$ cat src/rtl/raise_sched_if.sv
// Bin-pair input, engine handshake and output-bin bus of raise_sched.
interface raise_sched_if;
    logic        fft1_valid;
    logic [31:0] fft1_data;
    logic [5:0]  freq1;
    logic        fft2_valid;
    logic [31:0] fft2_data;
    logic [5:0]  freq2;
    logic        fft_ready;
    logic        eng_start;
    logic [31:0] eng_data1;
    logic [31:0] eng_data2;
    logic [5:0]  eng_freq;
    logic        eng_done;
    logic [31:0] eng_result;
    logic        raise_valid;
    logic [31:0] raise_data;
    logic [5:0]  freq_out;
    logic        raise_fin;
    logic [7:0]  frame_cnt;
    logic        err_mismatch;
    logic        err_timeout;

    modport slave (
        input  fft1_valid, fft1_data, freq1, fft2_valid, fft2_data, freq2,
               eng_done, eng_result,
        output fft_ready, eng_start, eng_data1, eng_data2, eng_freq,
               raise_valid, raise_data, freq_out, raise_fin, frame_cnt,
               err_mismatch, err_timeout
    );

    modport master (
        output fft1_valid, fft1_data, freq1, fft2_valid, fft2_data, freq2,
               eng_done, eng_result,
        input  fft_ready, eng_start, eng_data1, eng_data2, eng_freq,
               raise_valid, raise_data, freq_out, raise_fin, frame_cnt,
               err_mismatch, err_timeout
    );
endinterface

$ cat src/rtl/raise_sched.sv
// Queues FFT bin pairs and feeds them one at a time to the pitch-raise engine.
// state | meaning: IDLE wait for queued pair | ISSUE pop head, start engine | WAIT engine busy, timer runs | OUT output bin pulse
module raise_sched #(
    parameter int DEPTH   = 4,
    parameter int TIMEOUT = 31
) (
    input  logic         clk,
    input  logic         rst,
    raise_sched_if.slave bus
);
    localparam int AW = (DEPTH > 1) ? $clog2(DEPTH) : 1;
    localparam int CW = $clog2(DEPTH + 1);
    localparam int TW = (TIMEOUT > 0) ? $clog2(TIMEOUT + 1) : 1;
    localparam logic [CW-1:0] FULL = CW'(DEPTH);
    localparam logic [TW-1:0] TLIM = TW'(TIMEOUT);

    typedef enum logic [1:0] {S_IDLE, S_ISSUE, S_WAIT, S_OUT} state_t;
    state_t state_q, state_d;

    logic [69:0]   mem_q [DEPTH];
    logic [AW-1:0] wr_ptr_q, rd_ptr_q;
    logic [CW-1:0] count_q, count_d;
    logic [TW-1:0] timer_q, timer_d;
    logic          eng_start_q, eng_start_d;
    logic [31:0]   eng_data1_q, eng_data1_d;
    logic [31:0]   eng_data2_q, eng_data2_d;
    logic [31:0]   raise_data_q, raise_data_d;
    logic [5:0]    eng_freq_q, eng_freq_d;
    logic [5:0]    freq_out_q, freq_out_d;
    logic [7:0]    frame_cnt_q, frame_cnt_d;
    logic          err_mis_q, err_mis_d;
    logic          err_to_q, err_to_d;
    logic          ready, push, pop, timed_out;
    logic [69:0]   head;

    assign ready     = (count_q != FULL);
    assign push      = bus.fft1_valid & bus.fft2_valid & ready;
    assign head      = mem_q[rd_ptr_q];
    assign timed_out = (timer_q == TLIM);
    assign count_d   = count_q + CW'(push) - CW'(pop);
    assign err_mis_d = err_mis_q | (push & (bus.freq1 != bus.freq2));

    always_ff @(posedge clk or negedge rst) begin
        if (!rst) state_q <= S_IDLE;
        else      state_q <= state_d;
    end

    always_comb begin
        state_d = state_q;
        case (state_q)
            S_IDLE:  if (count_q != '0) state_d = S_ISSUE;
            S_ISSUE: state_d = S_WAIT;
            S_WAIT:  if (bus.eng_done || timed_out) state_d = S_OUT;
            S_OUT:   state_d = S_IDLE;
            default: state_d = S_IDLE;
        endcase
    end

    // eng_done takes priority over the timeout when both land in the same WAIT cycle.
    always_comb begin
        pop          = 1'b0;
        eng_start_d  = 1'b0;
        eng_data1_d  = eng_data1_q;
        eng_data2_d  = eng_data2_q;
        eng_freq_d   = eng_freq_q;
        timer_d      = timer_q;
        raise_data_d = raise_data_q;
        freq_out_d   = freq_out_q;
        err_to_d     = err_to_q;
        frame_cnt_d  = frame_cnt_q;
        case (state_q)
            S_ISSUE: begin
                pop         = 1'b1;
                eng_start_d = 1'b1;
                {eng_data1_d, eng_data2_d, eng_freq_d} = head;
                timer_d     = '0;
            end
            S_WAIT: begin
                if (bus.eng_done) begin
                    raise_data_d = bus.eng_result;
                    freq_out_d   = eng_freq_q;
                end else if (timed_out) begin
                    raise_data_d = '0;
                    freq_out_d   = eng_freq_q;
                    err_to_d     = 1'b1;
                end else begin
                    timer_d = timer_q + TW'(1);
                end
            end
            S_OUT: if (freq_out_q == 6'd63) frame_cnt_d = frame_cnt_q + 8'd1;
            default: ;
        endcase
    end

    always_ff @(posedge clk) begin
        if (push) mem_q[wr_ptr_q] <= {bus.fft1_data, bus.fft2_data, bus.freq1};
    end

    always_ff @(posedge clk or negedge rst) begin
        if (!rst) begin
            wr_ptr_q     <= '0;
            rd_ptr_q     <= '0;
            count_q      <= '0;
            timer_q      <= '0;
            eng_start_q  <= 1'b0;
            eng_data1_q  <= '0;
            eng_data2_q  <= '0;
            eng_freq_q   <= '0;
            raise_data_q <= '0;
            freq_out_q   <= '0;
            frame_cnt_q  <= '0;
            err_mis_q    <= 1'b0;
            err_to_q     <= 1'b0;
        end else begin
            if (push) wr_ptr_q <= wr_ptr_q + AW'(1);
            if (pop)  rd_ptr_q <= rd_ptr_q + AW'(1);
            count_q      <= count_d;
            timer_q      <= timer_d;
            eng_start_q  <= eng_start_d;
            eng_data1_q  <= eng_data1_d;
            eng_data2_q  <= eng_data2_d;
            eng_freq_q   <= eng_freq_d;
            raise_data_q <= raise_data_d;
            freq_out_q   <= freq_out_d;
            frame_cnt_q  <= frame_cnt_d;
            err_mis_q    <= err_mis_d;
            err_to_q     <= err_to_d;
        end
    end

    assign bus.fft_ready    = ready;
    assign bus.eng_start    = eng_start_q;
    assign bus.eng_data1    = eng_data1_q;
    assign bus.eng_data2    = eng_data2_q;
    assign bus.eng_freq     = eng_freq_q;
    assign bus.raise_valid  = (state_q == S_OUT);
    assign bus.raise_data   = raise_data_q;
    assign bus.freq_out     = freq_out_q;
    assign bus.raise_fin    = (state_q == S_OUT) && (freq_out_q == 6'd63);
    assign bus.frame_cnt    = frame_cnt_q;
    assign bus.err_mismatch = err_mis_q;
    assign bus.err_timeout  = err_to_q;
endmodule

$ cat src/flat_wrapper.sv
// flat-port wrapper written by rule: the top's interface ports become plain ports
module raise_sched_flat 
#(
    parameter int DEPTH   = 4,
    parameter int TIMEOUT = 31
)
  (clk, rst, bus_fft1_valid, bus_fft1_data, bus_freq1, bus_fft2_valid, bus_fft2_data, bus_freq2, bus_eng_done, bus_eng_result, bus_fft_ready, bus_eng_start, bus_eng_data1, bus_eng_data2, bus_eng_freq, bus_raise_valid, bus_raise_data, bus_freq_out, bus_raise_fin, bus_frame_cnt, bus_err_mismatch, bus_err_timeout);
  raise_sched_if bus_i ();
  input  logic clk;
  input  logic rst;
  input wire logic [$bits(bus_i.fft1_valid)-1:0] bus_fft1_valid;
  input wire logic [$bits(bus_i.fft1_data)-1:0] bus_fft1_data;
  input wire logic [$bits(bus_i.freq1)-1:0] bus_freq1;
  input wire logic [$bits(bus_i.fft2_valid)-1:0] bus_fft2_valid;
  input wire logic [$bits(bus_i.fft2_data)-1:0] bus_fft2_data;
  input wire logic [$bits(bus_i.freq2)-1:0] bus_freq2;
  input wire logic [$bits(bus_i.eng_done)-1:0] bus_eng_done;
  input wire logic [$bits(bus_i.eng_result)-1:0] bus_eng_result;
  output wire logic [$bits(bus_i.fft_ready)-1:0] bus_fft_ready;
  output wire logic [$bits(bus_i.eng_start)-1:0] bus_eng_start;
  output wire logic [$bits(bus_i.eng_data1)-1:0] bus_eng_data1;
  output wire logic [$bits(bus_i.eng_data2)-1:0] bus_eng_data2;
  output wire logic [$bits(bus_i.eng_freq)-1:0] bus_eng_freq;
  output wire logic [$bits(bus_i.raise_valid)-1:0] bus_raise_valid;
  output wire logic [$bits(bus_i.raise_data)-1:0] bus_raise_data;
  output wire logic [$bits(bus_i.freq_out)-1:0] bus_freq_out;
  output wire logic [$bits(bus_i.raise_fin)-1:0] bus_raise_fin;
  output wire logic [$bits(bus_i.frame_cnt)-1:0] bus_frame_cnt;
  output wire logic [$bits(bus_i.err_mismatch)-1:0] bus_err_mismatch;
  output wire logic [$bits(bus_i.err_timeout)-1:0] bus_err_timeout;
  assign bus_i.fft1_valid = bus_fft1_valid;
  assign bus_i.fft1_data = bus_fft1_data;
  assign bus_i.freq1 = bus_freq1;
  assign bus_i.fft2_valid = bus_fft2_valid;
  assign bus_i.fft2_data = bus_fft2_data;
  assign bus_i.freq2 = bus_freq2;
  assign bus_i.eng_done = bus_eng_done;
  assign bus_i.eng_result = bus_eng_result;
  assign bus_fft_ready = bus_i.fft_ready;
  assign bus_eng_start = bus_i.eng_start;
  assign bus_eng_data1 = bus_i.eng_data1;
  assign bus_eng_data2 = bus_i.eng_data2;
  assign bus_eng_freq = bus_i.eng_freq;
  assign bus_raise_valid = bus_i.raise_valid;
  assign bus_raise_data = bus_i.raise_data;
  assign bus_freq_out = bus_i.freq_out;
  assign bus_raise_fin = bus_i.raise_fin;
  assign bus_frame_cnt = bus_i.frame_cnt;
  assign bus_err_mismatch = bus_i.err_mismatch;
  assign bus_err_timeout = bus_i.err_timeout;
  raise_sched #(.DEPTH(DEPTH), .TIMEOUT(TIMEOUT)) u_core (.clk(clk), .rst(rst), .bus(bus_i));
endmodule
$ cat config.mk
export PLATFORM = ihp-sg13g2
export DESIGN_NAME = raise_sched_flat
export DESIGN_NICKNAME = d
export VERILOG_FILES = /design/src/rtl/raise_sched_if.sv /design/src/rtl/raise_sched.sv /design/src/flat_wrapper.sv
export SDC_FILE = /design/constraint.sdc
export NUM_CORES = 1
export LEC_CHECK = 0
export BUFFER_PORTS_ARGS = -buffer_cell sg13g2_buf_2
export CAP_MARGIN = 10
export CORE_MARGIN = 20
export CORE_UTILIZATION = 55
export CTS_BUF_LIST = sg13g2_buf_16
export CTS_CLUSTER_DIAMETER = 60
export DETAILED_ROUTE_END_ITERATION = 7
export GPL_TIMING_DRIVEN = 0
export PLACE_DENSITY = 0.79
export SLEW_MARGIN = 5
export SYNTH_ARGS = -nofsm -noshare
export SYNTH_HDL_FRONTEND = slang
export SYNTH_SLANG_ARGS = --single-unit
$ cat constraint.sdc
create_clock -name clk -period 1.6 [get_ports clk]
set_input_delay 0.08 -clock clk [delete_from_list [all_inputs] [get_ports clk]]
set_output_delay 0.08 -clock clk [all_outputs]
set_load 0.02 [all_outputs]
==> results.sh, run 1 <==
export IMPL_syn_area_per_cell_um2=29.1
export IMPL_ios=235
export IMPL_synth_common_cells="413 x dfrbpq_1, 302 x mux2_1, 70 x mux4_1"
export IMPL_cts_buffers_inserted=62
export IMPL_syn_to_final_growth_pct=29.2
export IMPL_tns_ps=0
export IMPL_synth_top_cell_by_area="dfrbpq_1"
export IMPL_grt_pass1_wl_um=94000
export IMPL_final_nets=1988
export IMPL_dr_pass1_iters=5
export IMPL_power_total_mw=42.6
export IMPL_cts_tree="done"
export IMPL_wl_metal3_um=27700
export IMPL_coreArea_um2=57700
export IMPL_synth_yosys_seq_area_share_pct=62.4
export IMPL_antenna_found_initial=0
export IMPL_die_height_um=283
export IMPL_post_route_period_util_pct=93.3
export IMPL_crit_slowest_cell="dfrbpq_1"
export IMPL_clk_pin_slew_ps=20
export IMPL_numPortBuffers=234
export IMPL_crit_buf_inv=5
export IMPL_tap_cells=0
export IMPL_grt_overflow_total=0
export IMPL_multi_input_area_um2=10800
export IMPL_dpl_cell_area_um2=37200
export IMPL_die_x_um=283
export IMPL_cp_end_kind="flip-flop"
export IMPL_grt_pass1_vias=12300
export IMPL_synth_top_area_share_pct=62.4
export IMPL_cts_sinks=413
export IMPL_rows=63
export IMPL_cts_buffer_depth=3
export IMPL_synth_seq_cells=413
export IMPL_wirelength_um=62300
export IMPL_vias_per_cell=5.82
export IMPL_drc=0
export IMPL_seq_area_um2=20200
export IMPL_p_leak_nw=1390
export IMPL_rsz0062_at_grt="no"
export IMPL_crit_type="reg -> reg"
export IMPL_path_delay_family="buffers and inverters"
export IMPL_wl_per_cell_um=33.1
export IMPL_ctsRootBufferMaster="buf_16"
export IMPL_fmaxAchievable_mhz=670
export IMPL_hpwl_um=45000
export IMPL_die_area_um2=80000
export IMPL_arrival_ps=1650
export IMPL_finalCoreUtilization_pct=72.6
export IMPL_period_needed_ps=1490
export IMPL_hold_path_class="in -> reg"
export IMPL_worstSkewPairLatency_ps=280
export IMPL_metal4_wirelength_um=719
export IMPL_max_cap_violations=0
export IMPL_synth_area_leaders="dfrbpq_1 62%, mux2_1 17%, mux4_1 8.2%"
export IMPL_place_gp_congestion=0.551
export IMPL_routedLengthmetal2_um=33900
export IMPL_critPathLaunchType="flip-flop"
export IMPL_ant_nets=0
export IMPL_synthCells=1116
export IMPL_tightest_slew_ps=333
export IMPL_fin_area_um2=41900
export IMPL_drt_initial_drc_count=427
export IMPL_initial_utilization_pct=56.2
export IMPL_status="finished, final reports clean"
export IMPL_fanout_violations=0
export IMPL_track_usage_pct=10.0
export IMPL_drive_gt1_share_pct=24.3
export IMPL_powerDensity_nw_per_um2=1020
export IMPL_maxSlewViolCount=0
export IMPL_path_cells="nor2b_2 > a21o_1 > buf_8 > buf_2 > nand3b_1 > buf_8 > buf_8 > buf_4 > mux2_2"
export IMPL_cpMostUsedCell="buf_8"
export IMPL_synth_cell_type_count=35
export IMPL_final_hold_viol_count=0
export IMPL_grt_max_degree=9
export IMPL_pre_cts_ws_ps=-194
export IMPL_via_count=11000
export IMPL_synthFlopType="dfrbpq_1"
export IMPL_cp_max_fo=8
export IMPL_yosysWarnings=1
export IMPL_setup_ws_ps=107
export IMPL_num_antenna_cells=0
export IMPL_setup_viol=0
export IMPL_required_ps=1750
export IMPL_yosysMostFrequentCell="dfrbpq_1"
export IMPL_relSlewSlack_pct=86.7
export IMPL_fill_cells=2168
export IMPL_htree_levels=3
export IMPL_max_stage_delay_ps=210
export IMPL_syn_area_um2=32400
export IMPL_ir_worst_vdd_v=0.00854
export IMPL_skew_ps=7.05
sequential cells by signal, summed over array words and instances (netlist names):
name / count
u_core.bus.eng_data2: 32
u_core.bus.freq_out: 6
u_core.bus.err_timeout: 1
u_core.timer_q: 5
u_core.bus.frame_cnt: 8
u_core.wr_ptr_q: 2
u_core.count_q: 3
u_core.bus.eng_data1: 32
u_core.rd_ptr_q: 2
u_core.bus.raise_data: 32
u_core.state_q: 2
u_core.bus.eng_start: 1
u_core.bus.err_mismatch: 1
u_core.mem_q: 280
u_core.bus.eng_freq: 6
metrics by stage:
step,hold WS [ps],instances
CTS,4.59,1884
floorplan,177,1395
detailed placement,259,1716
global route,4.77,1885
finish,34.1,1885
global placement,259,1629
layer usage:
| layer | vias up | track usage [%] | part of all wire (%) |
|---|---|---|---|
| Metal1 | 5711 | - | - |
| Metal2 | 5138 | 25.0 | 54 |
| Metal3 | 122 | 16.1 | 44 |
| Metal4 | 2 | 0.0697 | 1.2 |
| Metal5 | - | 0 | 0.0096 |
power breakdown:
part / internal [mW] / total, mW / switching, mW
registers: 20.8 / 22.6 / 1.73
logic: 6.70 / 11.1 / 4.42
clock network: 5.92 / 8.94 / 3.02
total: 33.5 / 42.6 / 9.18
final cells by class:
| type | count | share of cell area [%] |
|---|---|---|
| Clock buffer | 65 | 7.03 |
| Timing Repair Buffer | 416 | 10.5 |
| Multi-Input combinational cell | 583 | 25.8 |
| Buffer | 74 | 2.74 |
| Tie cell | 280 | 4.85 |
| Sequential cell | 413 | 48.3 |
| Clock inverter | 9 | 0.126 |
| Inverter | 45 | 0.602 |
worst register-to-register path, stage delays in order, from the launching register on:
cell and delay (ps):
dfrbpq_1 210, nor2b_2 150, a21o_1 140, buf_8 80, buf_2 130, nand3b_1 120
buf_8 120, buf_8 90, buf_4 130, mux2_2 200
logic make-up after synthesis:
logic type,after synthesis,share of synthesized area (%)
compound gates,48,1.40
xor+xnor,19,0.850
buf+inv,119,4.26
flops,413,62.4
mux,426,28.4
other cells,1,0.0224
simple gates,90,2.69
final timing paths:
check	slack [ps]	depth (start not counted)	endpoint	startpoint
setup / recovery	110	9	u_core.mem_q[0][4]	u_core.count_q[2]
hold / removal	30	2	u_core.mem_q[2][31]	bus_fft2_data[25]
setup reg to reg	110	9	u_core.mem_q[0][4]	u_core.count_q[2]
hold reg to reg	280	1	u_core.bus.frame_cnt[7]	u_core.bus.frame_cnt[7]
max in group asynchronous	540	6	u_core.bus.freq_out[4]	rst
min in group asynchronous	400	3	u_core.wr_ptr_q[0]	rst
placed cells by master, fill, tap and decap left out:
cell,synthesis,final
and4_1,3,3
and2_1,3,3
xor2_1,7,7
a221oi_1,1,1
a21o_1,3,3
nand4_1,8,8
mux2_1,302,302
nor2b_2,1,1
nor2b_1,3,3
nor3_2,4,4
nand3_1,36,36
mux2_2,54,54
a22oi_1,1,1
xnor2_1,12,12
buf_8,32,34
nand2_2,1,1
dfrbpq_1,413,413
nand3b_1,1,1
mux4_1,70,70
and3_1,2,2
o21ai_1,37,37
inv_1,43,50
tiehi,1,280
buf_16,0,65
nand2_1,8,8
dlygate4sd3_1,0,94
nor2_2,1,1
buf_1,21,68
nor4_1,3,3
inv_2,1,3
nor3_1,6,6
nor2_1,7,7
nand2b_1,3,3
inv_4,1,1
a21oi_1,6,6
buf_2,15,281
buf_4,6,13
repair_timing:
action / CTS / global route
gates resized for setup: 37 / 15
setup buffers: 0 / 1
setup endpoints to repair: 281 / 191
hold buffers: 94 / 0
endpoints found under the hold margin: 196 / 0
Power figures use the tool's default switching activity.
==> run 2: changes to the inputs <==
--- a/config.mk
+++ b/config.mk
@@ -6,14 +6,15 @@
 export NUM_CORES = 1
 export LEC_CHECK = 0
 export BUFFER_PORTS_ARGS = -buffer_cell sg13g2_buf_2
-export CAP_MARGIN = 10
+export CAP_MARGIN = 40
 export CORE_MARGIN = 20
 export CORE_UTILIZATION = 55
-export CTS_BUF_LIST = sg13g2_buf_16
+export CTS_BUF_LIST = sg13g2_buf_8
 export CTS_CLUSTER_DIAMETER = 60
 export DETAILED_ROUTE_END_ITERATION = 7
 export GPL_TIMING_DRIVEN = 0
 export PLACE_DENSITY = 0.79
+export SETUP_SLACK_MARGIN = 0.5
 export SLEW_MARGIN = 5
 export SYNTH_ARGS = -nofsm -noshare
 export SYNTH_HDL_FRONTEND = slang
==> run 2 against run 1 <==
  * Via count rose by 6.4%
  * Die area unchanged
  * Flip-flop and latch count unchanged
  * Worst hold slack improved by 3.6 ps
  * Largest cell class unchanged
  * Highest routed layer unchanged
==> results.sh, run 2 (synthesis gave the netlist of run 1 again) <==
export IMPL_status="finished, final reports clean"
export IMPL_ctsRootBufferMaster="buf_8"
export IMPL_cts_buffers_inserted=62
export IMPL_clkPwrFrac_pct=13.0
export IMPL_numPortBuffers=234
export IMPL_hold_path_class="in -> reg"
export IMPL_regMostFlops="u_core.mem_q"
export IMPL_ir_worst_vdd_v=0.0164
export IMPL_cp_end_kind="flip-flop"
export IMPL_post_route_period_util_pct=83.4
export IMPL_die_height_um=283
export IMPL_rows=63
export IMPL_p_sw_mw=9.50
export IMPL_rsz0062_at_grt="yes"
export IMPL_clk_pin_slew_ps=30
export IMPL_track_usage_pct=10.5
export IMPL_metal4_wirelength_um=1900
export IMPL_cpMostUsedCell="buf_16"
export IMPL_required_ps=1770
export IMPL_period_needed_ps=1330
export IMPL_max_cap_violations=0
export IMPL_grt_overflow_total=0
export IMPL_cts_buffer_depth=3
export IMPL_num_antenna_cells=0
export IMPL_initial_utilization_pct=56.2
export IMPL_wirelength_um=68600
export IMPL_min_delay_start="bus_freq1[5]"
export IMPL_max_stage_delay_ps=230
export IMPL_largest_reg_flops=280
export IMPL_place_gp_congestion=0.551
export IMPL_final_nets=2078
export IMPL_drt_initial_drc_count=551
export IMPL_tap_cells=0
export IMPL_p_leak_nw=1270
export IMPL_tightest_slew_ps=302
export IMPL_fanout_violations=0
export IMPL_pre_cts_ws_ps=-194
export IMPL_combinationalPowerShare_pct=34.1
export IMPL_final_common_cell="dfrbpq_1"
export IMPL_power_total_mw=42.8
export IMPL_grt_pass1_vias=12700
export IMPL_crit_slowest_cell="dfrbpq_1"
export IMPL_setup_ws_ps=266
export IMPL_crit_buf_inv=6
export IMPL_cp_max_fo=8
export IMPL_wl_per_cell_um=34.7
export IMPL_via_count=11700
export IMPL_power_switching_share_pct=22.2
export IMPL_grt_pass1_wl_um=98500
export IMPL_path_delay_family="buffers and inverters"
export IMPL_worstSkewPairLatency_ps=310
export IMPL_cts_tree="done"
export IMPL_syn_to_final_growth_pct=41.2
export IMPL_routedLengthmetal2_um=37500
export IMPL_die_area_um2=80000
export IMPL_finalCoreUtilization_pct=79.4
export IMPL_path_cells="inv_2 > a21o_1 > buf_8 > buf_16 > nand3b_1 > buf_8 > buf_16 > buf_16 > mux2_2"
export IMPL_fill_cells=1820
export IMPL_relSlewSlack_pct=88.0
export IMPL_vias_per_cell=5.91
export IMPL_dr_pass1_iters=4
export IMPL_seqPwrFrac_pct=52.9
export IMPL_internal_power_mw=33.3
export IMPL_crit_start="u_core.count_q[1]"
export IMPL_crit_type="reg -> reg"
export IMPL_skew_ps=18.6
export IMPL_antenna_found_initial=0
export IMPL_fmaxAchievable_mhz=750
export IMPL_cts_sinks=413
export IMPL_setup_viol=0
export IMPL_final_hold_viol_count=0
export IMPL_grt_max_degree=9
export IMPL_coreArea_um2=57700
export IMPL_arrival_ps=1510
export IMPL_layout_common_cells="410 x dfrbpq_1, 302 x mux2_1, 280 x tiehi"
export IMPL_r2r_start="u_core.count_q[1]"
export IMPL_maxSlewViolCount=0
export IMPL_ant_nets=0
export IMPL_holdWs_ps=37.7
export IMPL_die_x_um=283
export IMPL_tns_ps=0
export IMPL_htree_levels=3
export IMPL_hpwl_um=45000
export IMPL_critPathLaunchType="flip-flop"
export IMPL_powerDensity_nw_per_um2=933
export IMPL_drive_gt1_share_pct=28.7
export IMPL_wl_metal3_um=29100
export IMPL_drc=0
export IMPL_ios=235
## run 2: changes by cell type in the layout (fill, tap and decap cells not counted), moves of 3 or more
cell,before,now
buf_8,34,121
dlygate4sd3_1,94,99
buf_16,65,112
buf_2,281,247
dfrbpq_2,0,3
buf_1,68,55
dfrbpq_1,413,410
## run 2: area by class of cell
class,count,area (µm²),share of cell area (%)
Sequential cell,413,20200,44.2
Multi-Input combinational cell,583,10900,23.7
Timing Repair Buffer,506,8480,18.5
Buffer,74,2330,5.09
Tie cell,280,2030,4.43
Clock buffer,65,1530,3.35
Inverter,45,281,0.614
Clock inverter,9,52.6,0.115
## run 2: power groups by stage
stage	Clock (mW)	Sequential (mW)	Combinational, mW
after floorplan	0	22.8	7.33
final	5.56	22.6	14.6
after global placement	0	22.5	10.5
after detailed placement	0	22.7	10.9
after CTS	5.57	22.5	13.4
after global routing	5.95	23.0	15.4
## run 2: worst paths after layout
| kind | cells after the start | end | slack (ps) |
|---|---|---|---|
| max in group asynchronous | 5 | u_core.bus.eng_data2[16] | 630 |
| min in group asynchronous | 3 | u_core.wr_ptr_q[0] | 370 |
| setup / recovery | 9 | u_core.mem_q[0][44] | 270 |
| setup reg to reg | 9 | u_core.mem_q[0][44] | 270 |
| hold / removal | 2 | u_core.mem_q[3][5] | 40 |
| hold reg to reg | 2 | u_core.bus.err_mismatch | 280 |
## run 2: stage by stage
stage | cells | area [µm²]
global placement | 1629 | 36600
detailed placement | 1716 | 37200
floorplan | 1395 | 34500
CTS | 1942 | 44200
finish | 1975 | 45800
global route | 1975 | 45800
## run 2: timing repair
item	in CTS	in global routing
setup buffers	54	32
hold endpoints to repair	277	1
hold buffers	98	1
gates resized for setup	343	100
pin swaps	7	40
endpoints found under the setup margin	401	401
## run 2: routing by layer
metal | up-vias | part of all wire, % | global-route usage (%)
Metal1 | 5905 | - | -
Metal2 | 5528 | 55 | 26.4
Metal3 | 238 | 42 | 16.5
Metal4 | 7 | 2.8 | 0.332
Metal5 | - | 0.035 | 0
==> run 3: changes to the inputs <==
==> constraint.sdc (replaced) <==
create_clock -name clk -period 1.3 [get_ports clk]
set_input_delay 0.065 -clock clk [delete_from_list [all_inputs] [get_ports clk]]
set_output_delay 0.065 -clock clk [all_outputs]
set_load 0.02 [all_outputs]
==> run 3 against run 2 <==
  * The flow now finishes with violations (negative setup slack)
  * Utilization grew 2.7 points
  * First-iteration DRC count increased by 27%
  * Routed wire length increased by 11%
  * Sequential share of layout area shrank 1.4 points
  * Clock power up 27%
  * Sequential power up 24%
  * Critical endpoint is now u_core.count_q[2]
  * Largest power group unchanged
==> results.sh, run 3 (synthesis gave the netlist of run 1 again) <==
export IMPL_status="complete, but fails checks"
export IMPL_violations="negative setup slack"
export IMPL_required_ps=1470
export IMPL_track_usage_pct=11.4
export IMPL_tap_cells=0
export IMPL_tns_ps=-5380
export IMPL_r2r_start="u_core.count_q[2]"
export IMPL_antenna_found_initial=0
export IMPL_arrival_ps=1550
export IMPL_cts_buffer_depth=3
export IMPL_drt_initial_drc_count=702
export IMPL_layoutNonFillerInstCount=2003
export IMPL_layout_common_cells="403 x dfrbpq_1, 302 x mux2_1, 280 x tiehi"
export IMPL_final_hold_viol_count=0
export IMPL_powerDensity_nw_per_um2=1150
export IMPL_fin_area_um2=47400
export IMPL_coreArea_um2=57700
export IMPL_power_total_mw=54.6
export IMPL_clk_pin_slew_ps=40
export IMPL_die_height_um=283
export IMPL_ctsRootBufferMaster="buf_8"
export IMPL_setup_viol=172
export IMPL_rows=63
export IMPL_ant_nets=0
export IMPL_cts_buffers_inserted=63
export IMPL_holdWs_ps=78.6
export IMPL_die_area_um2=80000
export IMPL_worstSkewPairLatency_ps=320
export IMPL_finalCoreUtilization_pct=82.1
export IMPL_wirelength_um=76300
export IMPL_cts_tree="done"
export IMPL_max_cap_violations=0
export IMPL_hpwl_um=46000
export IMPL_syn_to_final_growth_pct=46.0
export IMPL_dr_pass1_iters=5
export IMPL_die_x_um=283
export IMPL_cts_sinks=413
export IMPL_tightest_slew_ps=378
export IMPL_final_nets=2104
export IMPL_regMostFlops="u_core.mem_q"
export IMPL_ios=235
export IMPL_largest_reg_flops=280
export IMPL_fmaxAchievable_mhz=729
export IMPL_wl_per_cell_um=38.1
export IMPL_numPortBuffers=234
export IMPL_grt_pass1_wl_um=105000
export IMPL_dpl_cell_area_um2=38500
export IMPL_drc=0
export IMPL_htree_levels=3
export IMPL_final_common_cell="dfrbpq_1"
export IMPL_grt_pass1_vias=12800
export IMPL_p_leak_nw=1240
export IMPL_grt_overflow_total=0
export IMPL_critPathLaunchType="flip-flop"
export IMPL_min_delay_start="bus_freq2[3]"
export IMPL_cp_end_kind="flip-flop"
export IMPL_grt_max_degree=9
export IMPL_pre_cts_ws_ps=-749
export IMPL_setup_ws_ps=-71.3
export IMPL_fanout_violations=0
export IMPL_dp_cells=1716
export IMPL_ir_worst_vdd_v=0.0125
export IMPL_hold_path_class="in -> reg"
export IMPL_via_count=12300
export IMPL_skew_ps=19.3
export IMPL_vias_per_cell=6.13
export IMPL_place_gp_congestion=0.555
export IMPL_maxSlewViolCount=0
export IMPL_crit_start="u_core.count_q[2]"
export IMPL_initial_utilization_pct=56.2
export IMPL_relSlewSlack_pct=84.9
export IMPL_rsz0062_at_grt="yes"
export IMPL_cp_max_fo=4
export IMPL_period_needed_ps=1370
export IMPL_crit_type="reg -> reg"
export IMPL_post_route_period_util_pct=105
export IMPL_num_antenna_cells=0
export IMPL_drive_gt1_share_pct=30.8
## run 3: cell count changes in the layout (fill, tap and decap cells not counted), sizes merged
cell	delta
buf	+19
dlygate4sd3	+6
inv	+3
## run 3: per-layer routing
layer / up-vias / routed length, µm / GRT usage, %
Metal4: 2 / 3570 / 0.584
Metal3: 423 / 31100 / 17.2
Metal2: 5875 / 41600 / 29.3
Metal1: 5971 / - / -
Metal5: - / 2 / 0
## run 3: critical path, cell delays in order (launching register included)
cell and delay (ps):
dfrbpq_2 200, buf_1 80, buf_1 90, buf_1 90, buf_1 70, buf_1 70, buf_1 70, buf_1 80
buf_1 70, buf_1 70, nor4_1 60, o21ai_1 120, nand4_1 160
## run 3: path summary, 6_finish.rpt
kind / end / slack [ps] / depth (start not counted)
max: u_core.count_q[2] / -70 / 12
min: u_core.bus.err_mismatch / 80 / 4
max in group asynchronous: u_core.bus.frame_cnt[5] / 500 / 5
min reg2reg: u_core.bus.frame_cnt[7] / 290 / 1
max reg2reg: u_core.count_q[2] / -70 / 12
min in group asynchronous: u_core.bus.eng_data2[0] / 290 / 3
## run 3: cell type report
class	count	area, µm²
Clock buffer	65	1530
Clock inverter	12	81.6
Buffer	74	2690
Inverter	45	281
Tie cell	280	2030
Fill cell	1654	10400
Sequential cell	413	20300
Multi-Input combinational cell	583	10900
Timing Repair Buffer	531	9570
## run 3: timing repair
item,4_1_cts,5_1_grt
hold endpoints to repair,308,4
setup buffers,81,24
setup endpoints to repair,481,465
pin swaps,39,24
gates cloned,0,0
hold buffers,104,1
resized for setup,355,64
## run 3: report_power, final
group	switching, mW	internal, mW
logic	6.75	12.7
clock network	3.33	3.73
registers	2.41	25.6
total	12.5	42.1
